## config.mk

```make
export PLATFORM = asap7
export DESIGN_NAME = instr_fetch_ctrl_flat
export DESIGN_NICKNAME = d
export VERILOG_FILES = /design/src/rtl/instr_fetch_ctrl_if.sv /design/src/rtl/instr_fetch_ctrl.sv /design/src/flat_wrapper.sv
export SDC_FILE = /design/constraint.sdc
export NUM_CORES = 1
export LEC_CHECK = 0
export BUFFER_PORTS_ARGS = -buffer_cell BUFx2_ASAP7_75t_R
export CAP_MARGIN = 20
export CORE_UTILIZATION = 45
export CORNER = TC
export DETAILED_ROUTE_END_ITERATION = 6
export HOLD_SLACK_MARGIN = 15.0
export PLACE_DENSITY = 0.79
export SLEW_MARGIN = 0
export SYNTH_ARGS = -nofsm -noshare
export SYNTH_HDL_FRONTEND = slang
export SYNTH_SLANG_ARGS = --single-unit
```

## constraint.sdc

```tcl
# times in ps, capacitances in fF
create_clock -name clk -period 600 [get_ports clk]
set_clock_uncertainty 20 [all_clocks]
set_input_delay 30 -clock clk [delete_from_list [all_inputs] [get_ports clk]]
set_output_delay 30 -clock clk [all_outputs]
set_load 0.5 [all_outputs]
```

## src/rtl/instr_fetch_ctrl_if.sv

```systemverilog
// Memory read port and decode handshake of the fetch controller.
// The controller uses the master modport; memory and decode sit on the slave side.
interface instr_fetch_ctrl_if #(
  parameter int AW = 4,
  parameter int DW = 8
);
  logic          mem_req;
  logic [AW-1:0] mem_addr;
  logic          mem_ack;
  logic [DW-1:0] mem_data;
  logic [DW-1:0] ir;
  logic          ir_valid;
  logic          ir_ready;

  modport master (
    output mem_req, mem_addr, ir, ir_valid,
    input  mem_ack, mem_data, ir_ready
  );

  modport slave (
    input  mem_req, mem_addr, ir, ir_valid,
    output mem_ack, mem_data, ir_ready
  );
endinterface

```

## src/rtl/instr_fetch_ctrl.sv

```systemverilog
// Fetch-and-sequence controller: fetches at pc_in, offers the word to decode,
// then steers the PC for exactly one cycle. DW must be at least AW+2.
module instr_fetch_ctrl #(
  parameter int AW = 4,
  parameter int DW = 8
) (
  input  logic                clk,
  input  logic                clr,
  input  logic [AW-1:0]       pc_in,
  output logic [1:0]          pc_ctrl,
  output logic [AW-1:0]       pc_ld,
  instr_fetch_ctrl_if.master  bus,
  input  logic                cond,
  input  logic                run,
  output logic                halted,
  output logic [1:0]          state_dbg
);

  localparam logic [1:0] S_HALT   = 2'd0;
  localparam logic [1:0] S_FETCH  = 2'd1;
  localparam logic [1:0] S_ISSUE  = 2'd2;
  localparam logic [1:0] S_UPDATE = 2'd3;

  localparam logic [1:0] PC_HOLD = 2'd0;
  localparam logic [1:0] PC_ADD  = 2'd1;
  localparam logic [1:0] PC_INC  = 2'd2;
  localparam logic [1:0] PC_LOAD = 2'd3;

  localparam logic [1:0] OP_SEQ  = 2'b00;
  localparam logic [1:0] OP_BR   = 2'b01;
  localparam logic [1:0] OP_JMP  = 2'b10;
  localparam logic [1:0] OP_HALT = 2'b11;

  logic [1:0]    state_q, state_d;
  logic [DW-1:0] ir_q, ir_d;
  logic [1:0]    pc_ctrl_q, pc_ctrl_d;
  logic [AW-1:0] pc_ld_q, pc_ld_d;
  logic [1:0]    opclass;
  logic [AW-1:0] field;

  assign opclass = ir_q[DW-1:DW-2];
  assign field   = ir_q[AW-1:0];

  // Handshakes: mem_req stays high through FETCH until a cycle with mem_ack;
  // ir_valid stays high through ISSUE until a cycle with ir_ready, and ir is
  // frozen for that whole time. A transfer happens on the edge where both are 1.
  always_comb begin
    state_d   = state_q;
    ir_d      = ir_q;
    pc_ctrl_d = PC_HOLD;
    pc_ld_d   = pc_ld_q;
    case (state_q)
      S_HALT: begin
        if (run) state_d = S_FETCH;
      end
      S_FETCH: begin
        if (bus.mem_ack) begin
          ir_d    = bus.mem_data;
          state_d = S_ISSUE;
        end
      end
      S_ISSUE: begin
        if (bus.ir_ready) begin
          state_d = S_UPDATE;
          case (opclass)
            OP_SEQ: pc_ctrl_d = PC_INC;
            OP_BR: begin
              if (cond) begin
                pc_ctrl_d = PC_ADD;
                pc_ld_d   = field;
              end else begin
                pc_ctrl_d = PC_INC;
              end
            end
            OP_JMP: begin
              pc_ctrl_d = PC_LOAD;
              pc_ld_d   = field;
            end
            default: pc_ctrl_d = PC_HOLD;
          endcase
        end
      end
      S_UPDATE: begin
        // pc_ctrl_d defaults to HOLD, so the command lives for this cycle only
        state_d = (opclass == OP_HALT) ? S_HALT : S_FETCH;
      end
      default: state_d = S_HALT;
    endcase
  end

  always_ff @(posedge clk or negedge clr) begin
    if (!clr) begin
      state_q   <= S_HALT;
      ir_q      <= '0;
      pc_ctrl_q <= PC_HOLD;
      pc_ld_q   <= '0;
    end else begin
      state_q   <= state_d;
      ir_q      <= ir_d;
      pc_ctrl_q <= pc_ctrl_d;
      pc_ld_q   <= pc_ld_d;
    end
  end

  // The PC only moves in UPDATE, so mem_addr is stable across a whole request.
  assign bus.mem_addr = pc_in;
  assign bus.mem_req  = (state_q == S_FETCH);
  assign bus.ir_valid = (state_q == S_ISSUE);
  assign bus.ir       = ir_q;
  assign halted       = (state_q == S_HALT);
  assign pc_ctrl      = pc_ctrl_q;
  assign pc_ld        = pc_ld_q;
  assign state_dbg    = state_q;

endmodule
```

## src/flat_wrapper.sv

```systemverilog
// flat-port wrapper written by rule: the top's interface ports become plain ports
module instr_fetch_ctrl_flat 
#(
  parameter int AW = 4,
  parameter int DW = 8
)
  (clk, clr, pc_in, pc_ctrl, pc_ld, cond, run, halted, state_dbg, bus_mem_req, bus_mem_addr, bus_ir, bus_ir_valid, bus_mem_ack, bus_mem_data, bus_ir_ready);
  instr_fetch_ctrl_if #(.AW(AW), .DW(DW)) bus_i ();
  input  logic clk;
  input  logic clr;
  input  logic [AW-1:0] pc_in;
  output logic [1:0] pc_ctrl;
  output logic [AW-1:0] pc_ld;
  input  logic cond;
  input  logic run;
  output logic halted;
  output logic [1:0] state_dbg;
  output wire logic [$bits(bus_i.mem_req)-1:0] bus_mem_req;
  output wire logic [$bits(bus_i.mem_addr)-1:0] bus_mem_addr;
  output wire logic [$bits(bus_i.ir)-1:0] bus_ir;
  output wire logic [$bits(bus_i.ir_valid)-1:0] bus_ir_valid;
  input wire logic [$bits(bus_i.mem_ack)-1:0] bus_mem_ack;
  input wire logic [$bits(bus_i.mem_data)-1:0] bus_mem_data;
  input wire logic [$bits(bus_i.ir_ready)-1:0] bus_ir_ready;
  assign bus_mem_req = bus_i.mem_req;
  assign bus_mem_addr = bus_i.mem_addr;
  assign bus_ir = bus_i.ir;
  assign bus_ir_valid = bus_i.ir_valid;
  assign bus_i.mem_ack = bus_mem_ack;
  assign bus_i.mem_data = bus_mem_data;
  assign bus_i.ir_ready = bus_ir_ready;
  instr_fetch_ctrl #(.AW(AW), .DW(DW)) u_core (.clk(clk), .clr(clr), .pc_in(pc_in), .pc_ctrl(pc_ctrl), .pc_ld(pc_ld), .bus(bus_i), .cond(cond), .run(run), .halted(halted), .state_dbg(state_dbg));
endmodule
```

# [Word-level counts from Yosys, hierarchy flattened]
# Index checks and enable logic that the tools add are counted.
[word_totals] register_bits=16 output_inout_bits=23 in_bits=18 wordCells=31
[op_classes] eq_ne=10 reduce_logical=6 muxes=11
[ops] operator="$mux W2" count=6
[ops] operator="$eq A2 B2 Y1 const B" count=4
[ops] operator="$pmux W2 S4" count=1
[ops] operator="$pmux W4 S2" count=1
[ops] operator="$pmux W2 S3" count=1
[ops] operator="$eq A2 B1 Y1 const B" count=2
[ops] operator="$logic_not A2 Y1" count=2
[ops] operator="$mux W4" count=1
[ops] operator="$ne A2 B1 Y1 const B" count=2
[ops] operator="$ne A2 B2 Y1 const B" count=2
[ops] operator="$reduce_and A4 Y1" count=1
[ops] operator="$reduce_and A3 Y1" count=1
[ops] operator="$reduce_and A2 Y1" count=1
[ops] operator="$reduce_bool A2 Y1" count=1
[ops] operator="$mux W1" count=1

# [Logic depth before layout (Yosys ltp)]
# Gate-level depths: netlist of run 1.
[logic_depth] ltp_word=4 depth_mapped=6 mapped_depth_nobuf=4

# [Worst setup path after synthesis of run 1]
# Ideal clock, no wire load.
[synth_path] path_kind="register to register" start="register u_core.state_q[0], in the netlist u_core.state_dbg[0]" end="register u_core.ir_q[7], in the netlist u_core.bus.ir[7]" path_buffers=2 path_slack_ps=369.9 t_arrival_ps=181.8 required_ps=551.7 setup_time_ps=28.3 period_less_slack_ps=230.1 path_stages_with_launch=7 path_cell_list="DFFASRHQNx1 INVx5 AND3x1 BUFx6f BUFx12f NAND2x1 OAI21x1"
[synth_between] elab_chain_cells=2
[synth_rtl] element="from (decl)" line="instr_fetch_ctrl.sv:34" source="logic [1:0] state_q, state_d;"
[synth_rtl] element="from (signal assigned)" line="instr_fetch_ctrl.sv:98" source="state_q <= state_d;"
[synth_rtl] element="$eq A2 B1 Y1" line="instr_fetch_ctrl.sv:52" source="case (state_q)"
[synth_rtl] element="$reduce_and A2 Y1 (no source line)"
[synth_rtl] element="to (signal assigned)" line="instr_fetch_ctrl.sv:99" source="ir_q <= ir_d;"
[synth_rtl] element="to (decl)" line="instr_fetch_ctrl.sv:35" source="logic [DW-1:0] ir_q, ir_d;"
# No other way between the ends.
# A chain may end at the register's enable or synchronous reset.

# [Worst setup path after layout of run 1]
[layout_path] start="register u_core.state_q[0], in the netlist u_core.state_dbg[0]" end="register u_core.ir_q[4], in the netlist u_core.bus.ir[4]"
# Same word-level chain as after synthesis.

==> out/results.ini, run 1 <==
[setup_path]
path_cells = INVx5, AND3x1, NOR2x1, AO21x2
critPathCaptureType = flip-flop
r2r_slack_ps = 335
r2r_end = u_core.bus.ir[4]$_DFFE_PN0P_
required_ps = 618
crit_path_start_kind = flip-flop
ff2ff_path_depth = 4
cp_max_fo = 16
max_stage_delay_ps = 90
slowest_stage = DFFASRHQNx1
criticalPathCategory = reg -> reg
reg2reg_from = u_core.state_dbg[0]$_DFFE_PN0P_
worst_ep_arrival_time_ps = 283
critPathLaunch = u_core.state_dbg[0]$_DFFE_PN0P_

[synth]
synthTopCellsByArea = DFFASRHQNx1 (51%), AND2x2 (7.4%), AO21x2 (5.2%)
synth_top_cell_by_area = DFFASRHQNx1
yosys-top-cells-count = DFFASRHQNx1 (16), INVx1 (14), AND2x2 (10), AO21x2 (6), NOR2x1 (6)
ys_types = 23
syn_inst = 82
synth-seq-cells = 16
synth_area_per_cell_um2 = 0.145
synthDominantCellAreaShare_pct = 51.0
syn_area_um2 = 11.9
yosysSeqAreaShare_pct = 51.0
synth_warnings = 1
ys.flop_type = DFFASRHQNx1
async_flop_share_pct = 100
yosysMostFrequentCell = DFFASRHQNx1

[clocking]
clk_latency_ps = 42
cts-hold-fix-buffers = 21
cts_root_buf = BUFx2
clk_pin_slew_ps = 26
cts_resized = 0
cts_sinks = 16
postCtsSetupRepairBufs = 0
tritoncts = built
numCtsBuffers = 3
htree_levels = 1
clk_path_buf_depth = 2

[pwr]
finalPower_mw = 0.153
clkPwrFrac_pct = 9.2
ir_drop_v = 0.00319
p_leak_nw = 11.4
comb_power_share_pct = 48.0
p_switching_mw = 0.0546
power_density_mw_per_mm2 = 9040
sw_frac_of_total_pct = 35.6
p_int_mw = 0.0989
pwr-share-seq_pct = 42.8

[routing]
drc = 0
vias = 907
antenna_left = 0
drtIter0Drc = 18
drtPass1Iterations = 2
routedWlPerCell_um = 1.20
routed_wl_um = 220
via_per_inst = 4.96

[timing]
final_max_slew_viol_count = 0
slew_headroom_pct = 59.0
worst_slew_pin_slew_ps = 131
holdWs_ps = 15.1
final_hold_viol_count = 0
min_period_over_period_pct = 44.1
post-route-min-period_ps = 265
max_freq_ghz = 3.78
timing.final.ws_setup_ps = 335
rsz0062_at_grt = no
setup_violations = 0
setup_tns_ps = 0

[layout]
n_antenna_cell = 0
drive_gt1_share_pct = 55.1
layout.nets = 167
final_area_um2 = 17.0
area_growth_pct = 42.8
finalNonFillerCells = 183
final_util_pct = 68.8
n_fill_cell = 138

[status]
status = completed

[floorplan]
num_io_pins = 41
die-area_um2 = 51.0
start_util_pct = 48.2
num_rows = 18
coreArea_um2 = 24.7
die_y_um = 7.14
die_w_um = 7.14

[grt]
grt_first_pass_wirelength_um = 378
gr-total-overflow = 0
grt_pass1_vias = 931
grt.total_usage_pct = 5.80
grt_max_degree = 17

[job]
drv_cap = 0

[worst_hold_path]
hp-class = in -> async

[placement]
place_area_um2 = 15.2
dp.cells = 159
gp_congestion = 0.487
post-place-ws_ps = 340
hpwl_um = 166
io_buffers = 32

-- flip-flops by register name, indices dropped and copies added (netlist names) --
name,cells
u_core.pc_ld,4
u_core.pc_ctrl,2
u_core.bus.ir,8
u_core.state_dbg,2
-- how the worst max path moves through the flow --
stage	to	slack (ps)	cells past startpoint
2_1_floorplan	u_core.bus.ir[7]$_DFFE_PN0P_	370	6
5_1_grt	u_core.bus.ir[4]$_DFFE_PN0P_	324	4
3_5_place_dp	u_core.bus.ir[5]$_DFFE_PN0P_	340	3
6_report	u_core.bus.ir[4]$_DFFE_PN0P_	335	4
4_1_cts	u_core.bus.ir[4]$_DFFE_PN0P_	336	4
3_3_place_gp	u_core.bus.ir[7]$_DFFE_PN0P_	343	4
-- power groups by stage --
stage	sequential [mW]	clock, mW	combinational (mW)
2_1_floorplan	0.0646	0	0.0530
3_3_place_gp	0.0661	0	0.0710
3_5_place_dp	0.0663	0	0.0721
4_1_cts	0.0655	0.0143	0.0744
5_1_grt	0.0666	0.0154	0.0781
6_report	0.0657	0.0142	0.0736
-- placed cells by master (no fill, tap or decap), drive strengths merged --
master / instances
OA211: 1
BUF: 56
AO21: 8
OA21: 1
AOI22: 4
INV: 18
AND3: 3
OR4: 1
OR3: 1
AND2: 10
NOR2: 6
DFFASRHQN: 16
NAND2: 1
OR2: 2
OAI21: 3
TIEHI: 16
-- kinds of logic after synthesis --
kind of cell | after synthesis | share of synthesized area [%]
simple gates | 24 | 18.8
buf+inv | 24 | 13.5
compound gates | 17 | 16.3
flops | 16 | 51.0
other cells | 1 | 0.368
-- worst max-delay path, delay by kind of cell (launching register included) --
family	cells	cell delay, ps
buffers and inverters	1	16
DFF	1	90
and+or+nand+nor	2	103
AOI/OAI and AO/OA	1	29
-- area by class of cell --
type	count	area [µm²]	area share, %
sequential	16	6.07	35.7
multi-input combinational	41	4.17	24.6
timing repair buffer	53	3.86	22.8
tap	36	1.05	6.19
inverter	18	0.904	5.33
tie	16	0.700	4.12
clock buffer	3	0.219	1.29
-- per-layer routing --
layer / share of wire (%) / GRT usage (%) / vias up / routed length (µm)
M7: 0 / 0 / - / 0
M6: 0 / 0.128 / 0 / 0
M5: 7.7 / 3.38 / 2 / 17
M4: 10 / 2.81 / 26 / 22
M3: 49 / 11.4 / 59 / 107
M2: 32 / 11.1 / 457 / 71
M1: - / - / 363 / -
No activity file was read; power rests on OpenSTA's default activity.
==> run 2: changes to the inputs <==
clock period = 280 ps   (was 600 ps; I/O delays follow)
==> run 2 against run 1 <==
Effect of this change:
- sequential power grew 110%
- non-clock buffer count up 22
- largest power group unchanged
- worst hold slack improved by 1.9 ps
- total power is 140% higher
- utilization rose by 7.3 points
- critical path depth increased by 3
- design area grew 11%
- die area stayed put
- clock power rose to 3.1 times the previous value
==> out/results.ini, run 2 (synthesis results as in run 1) <==
[status]
status = completed

[setup_path]
critPathCaptureType = flip-flop
reg2reg_from = u_core.state_dbg[0]$_DFFE_PN0P_
required_ps = 289  ; -329 ps
slowest_stage = DFFASRHQNx1
ff2ff_path_depth = 7  ; +3
r2r_slack_ps = 12  ; -324 ps
r2r_end = u_core.bus.ir[7]$_DFFE_PN0P_
critPathLaunch = u_core.state_dbg[0]$_DFFE_PN0P_
critPathTopFamily = buffers and inverters
cp_num_buf_inv = 4  ; +3
timing.critical_path.depth = 7  ; +3
worst_ep_arrival_time_ps = 277  ; -6 ps
cpMostUsedCell = BUFx2
max_stage_delay_ps = 91  ; about the same
path_cells = INVx5, AND3x1, BUFx3, NAND2x1, BUFx2, OAI21x1, BUFx2
crit_path_start_kind = flip-flop
cp_max_fo = 16  ; unchanged
crit_end = u_core.bus.ir[7]$_DFFE_PN0P_
criticalPathCategory = reg -> reg

[clocking]
cts_root_buf = BUFx2
tritoncts = built
postCtsSetupRepairBufs = 0  ; unchanged
clk_latency_ps = 44  ; +2 ps
cts_sinks = 16  ; unchanged
numCtsBuffers = 3  ; unchanged
clk_pin_slew_ps = 27  ; about the same
htree_levels = 1  ; unchanged
clk_path_buf_depth = 2  ; unchanged

[timing]
slew_headroom_pct = 77.1  ; +18 points
final_max_slew_viol_count = 0  ; unchanged
rsz0062_at_grt = no
final_hold_viol_count = 0  ; unchanged
post-route-min-period_ps = 268  ; +3.57 ps
worst_slew_pin_slew_ps = 73.2  ; -58.1 ps
min_period_over_period_pct = 95.9  ; +52 points
max_freq_ghz = 3.72  ; -1.3%
setup_violations = 0  ; unchanged
setup_tns_ps = 0  ; unchanged

[layout]
n_fill_cell = 113  ; -18%
multiInputGateArea_um2 = 4.17  ; unchanged
drive_gt1_share_pct = 61.2  ; +6.1 points
final_cell_mix = BUFx2 (77), DFFASRHQNx1 (16), TIEHIx1 (16)
area_growth_pct = 57.9
largest_reg_flops = 8  ; unchanged
layout.nets = 189  ; +13%
n_antenna_cell = 0  ; unchanged
layout_commonest_cell = BUFx2
final_util_pct = 76.1  ; +7.3 points
ff_latch_area_um2 = 6.07  ; unchanged
final_area_um2 = 18.8  ; +11%

[floorplan]
num_rows = 18  ; unchanged
die_w_um = 7.14  ; unchanged
num_io_pins = 41  ; unchanged
start_util_pct = 48.2  ; unchanged
die_y_um = 7.14  ; unchanged
coreArea_um2 = 24.7  ; unchanged
die-area_um2 = 51.0  ; unchanged

[routing]
m2Wirelength_um = 72  ; +1.4%
drtPass1Iterations = 3  ; +1
via_per_inst = 4.81  ; -2.9%
drc = 0  ; unchanged
routed_wl_um = 254  ; +15%
drtIter0Drc = 19  ; +1
antenna_left = 0  ; unchanged
highest-signal-layer = M5
dr_wl_m4_um = 29  ; +32%
vias = 991  ; +9.3%
dr_wl_m3_um = 134  ; +25%
routedWlPerCell_um = 1.23  ; +2.6%

[worst_hold_path]
hp-class = in -> reg

[grt]
grt_max_degree = 17  ; unchanged
grt_pass1_vias = 1031  ; +11%
grt.total_usage_pct = 6.48  ; +0.68 points
gr-total-overflow = 0  ; unchanged
grt_first_pass_wirelength_um = 418  ; +11%

[placement]
gp_congestion = 0.491  ; +0.80%
hpwl_um = 168  ; +1.1%
place_area_um2 = 15.3  ; +0.57%
io_buffers = 32  ; unchanged

[pwr]
ir_drop_v = 0.00801  ; +150%
p_leak_nw = 13.4  ; +18%
power_density_mw_per_mm2 = 20000  ; +120%

[job]
drv_cap = 0  ; unchanged

-- run 2: power by group --
part	internal, mW	leakage, nW	switching (mW)
registers	0.108	2.78	0.0329
logic	0.116	10.1	0.0745
clock network	0.0229	0.443	0.0211
total	0.247	13.4	0.128
-- run 2: repair_timing --
item,4_1_cts,5_1_grt
endpoints found under the hold margin,35,0
hold buffers,42,0
resized for setup,0,0
-- run 2: worst min-delay path by stage --
stage	cells after the start	from	end
3_5_place_dp	1	clr	u_core.bus.ir[4]$_DFFE_PN0P_
2_1_floorplan	0	clr	u_core.bus.ir[0]$_DFFE_PN0P_
5_1_grt	5	bus_mem_data[2]	u_core.bus.ir[2]$_DFFE_PN0P_
4_1_cts	4	bus_mem_ack	u_core.bus.ir[6]$_DFFE_PN0P_
6_report	5	cond	u_core.pc_ctrl[0]$_DFF_PN0_
3_3_place_gp	1	clr	u_core.bus.ir[4]$_DFFE_PN0P_
-- run 2: metrics by stage --
stage	cells	power, mW	hold slack [ps]	worst slack, ps
floorplan	97	0.252	-27.2	49.9
global placement	160	0.296	3.87	50.1
detailed placement	160	0.299	4.12	46.1
CTS	206	0.375	17.1	14.9
global route	206	0.390	17.7	3.96
finish	206	0.375	17.1	11.5
-- run 2: cell type report --
type	instances	share of cell area, %
flip-flops and latches	16	32.3
repair buffers	75	29.2
multi-input cells	41	22.2
well taps	36	5.59
inverters	18	4.82
tie cells	16	3.73
clock buffers	4	2.10
-- run 2: worst reg2reg max path, stage by stage (launching register included) --
cell and delay (ps):
DFFASRHQNx1 91, INVx5 17, AND3x1 27, BUFx3 36, NAND2x1 13, BUFx2 22
OAI21x1 7, BUFx2 21
-- run 2: routing by layer --
layer | GRT usage (%) | up-vias
M1 | - | 408
M2 | 10.7 | 485
M3 | 14.2 | 70
M4 | 3.72 | 28
M5 | 3.13 | 0
M6 | 0 | 0
M7 | 0 | -
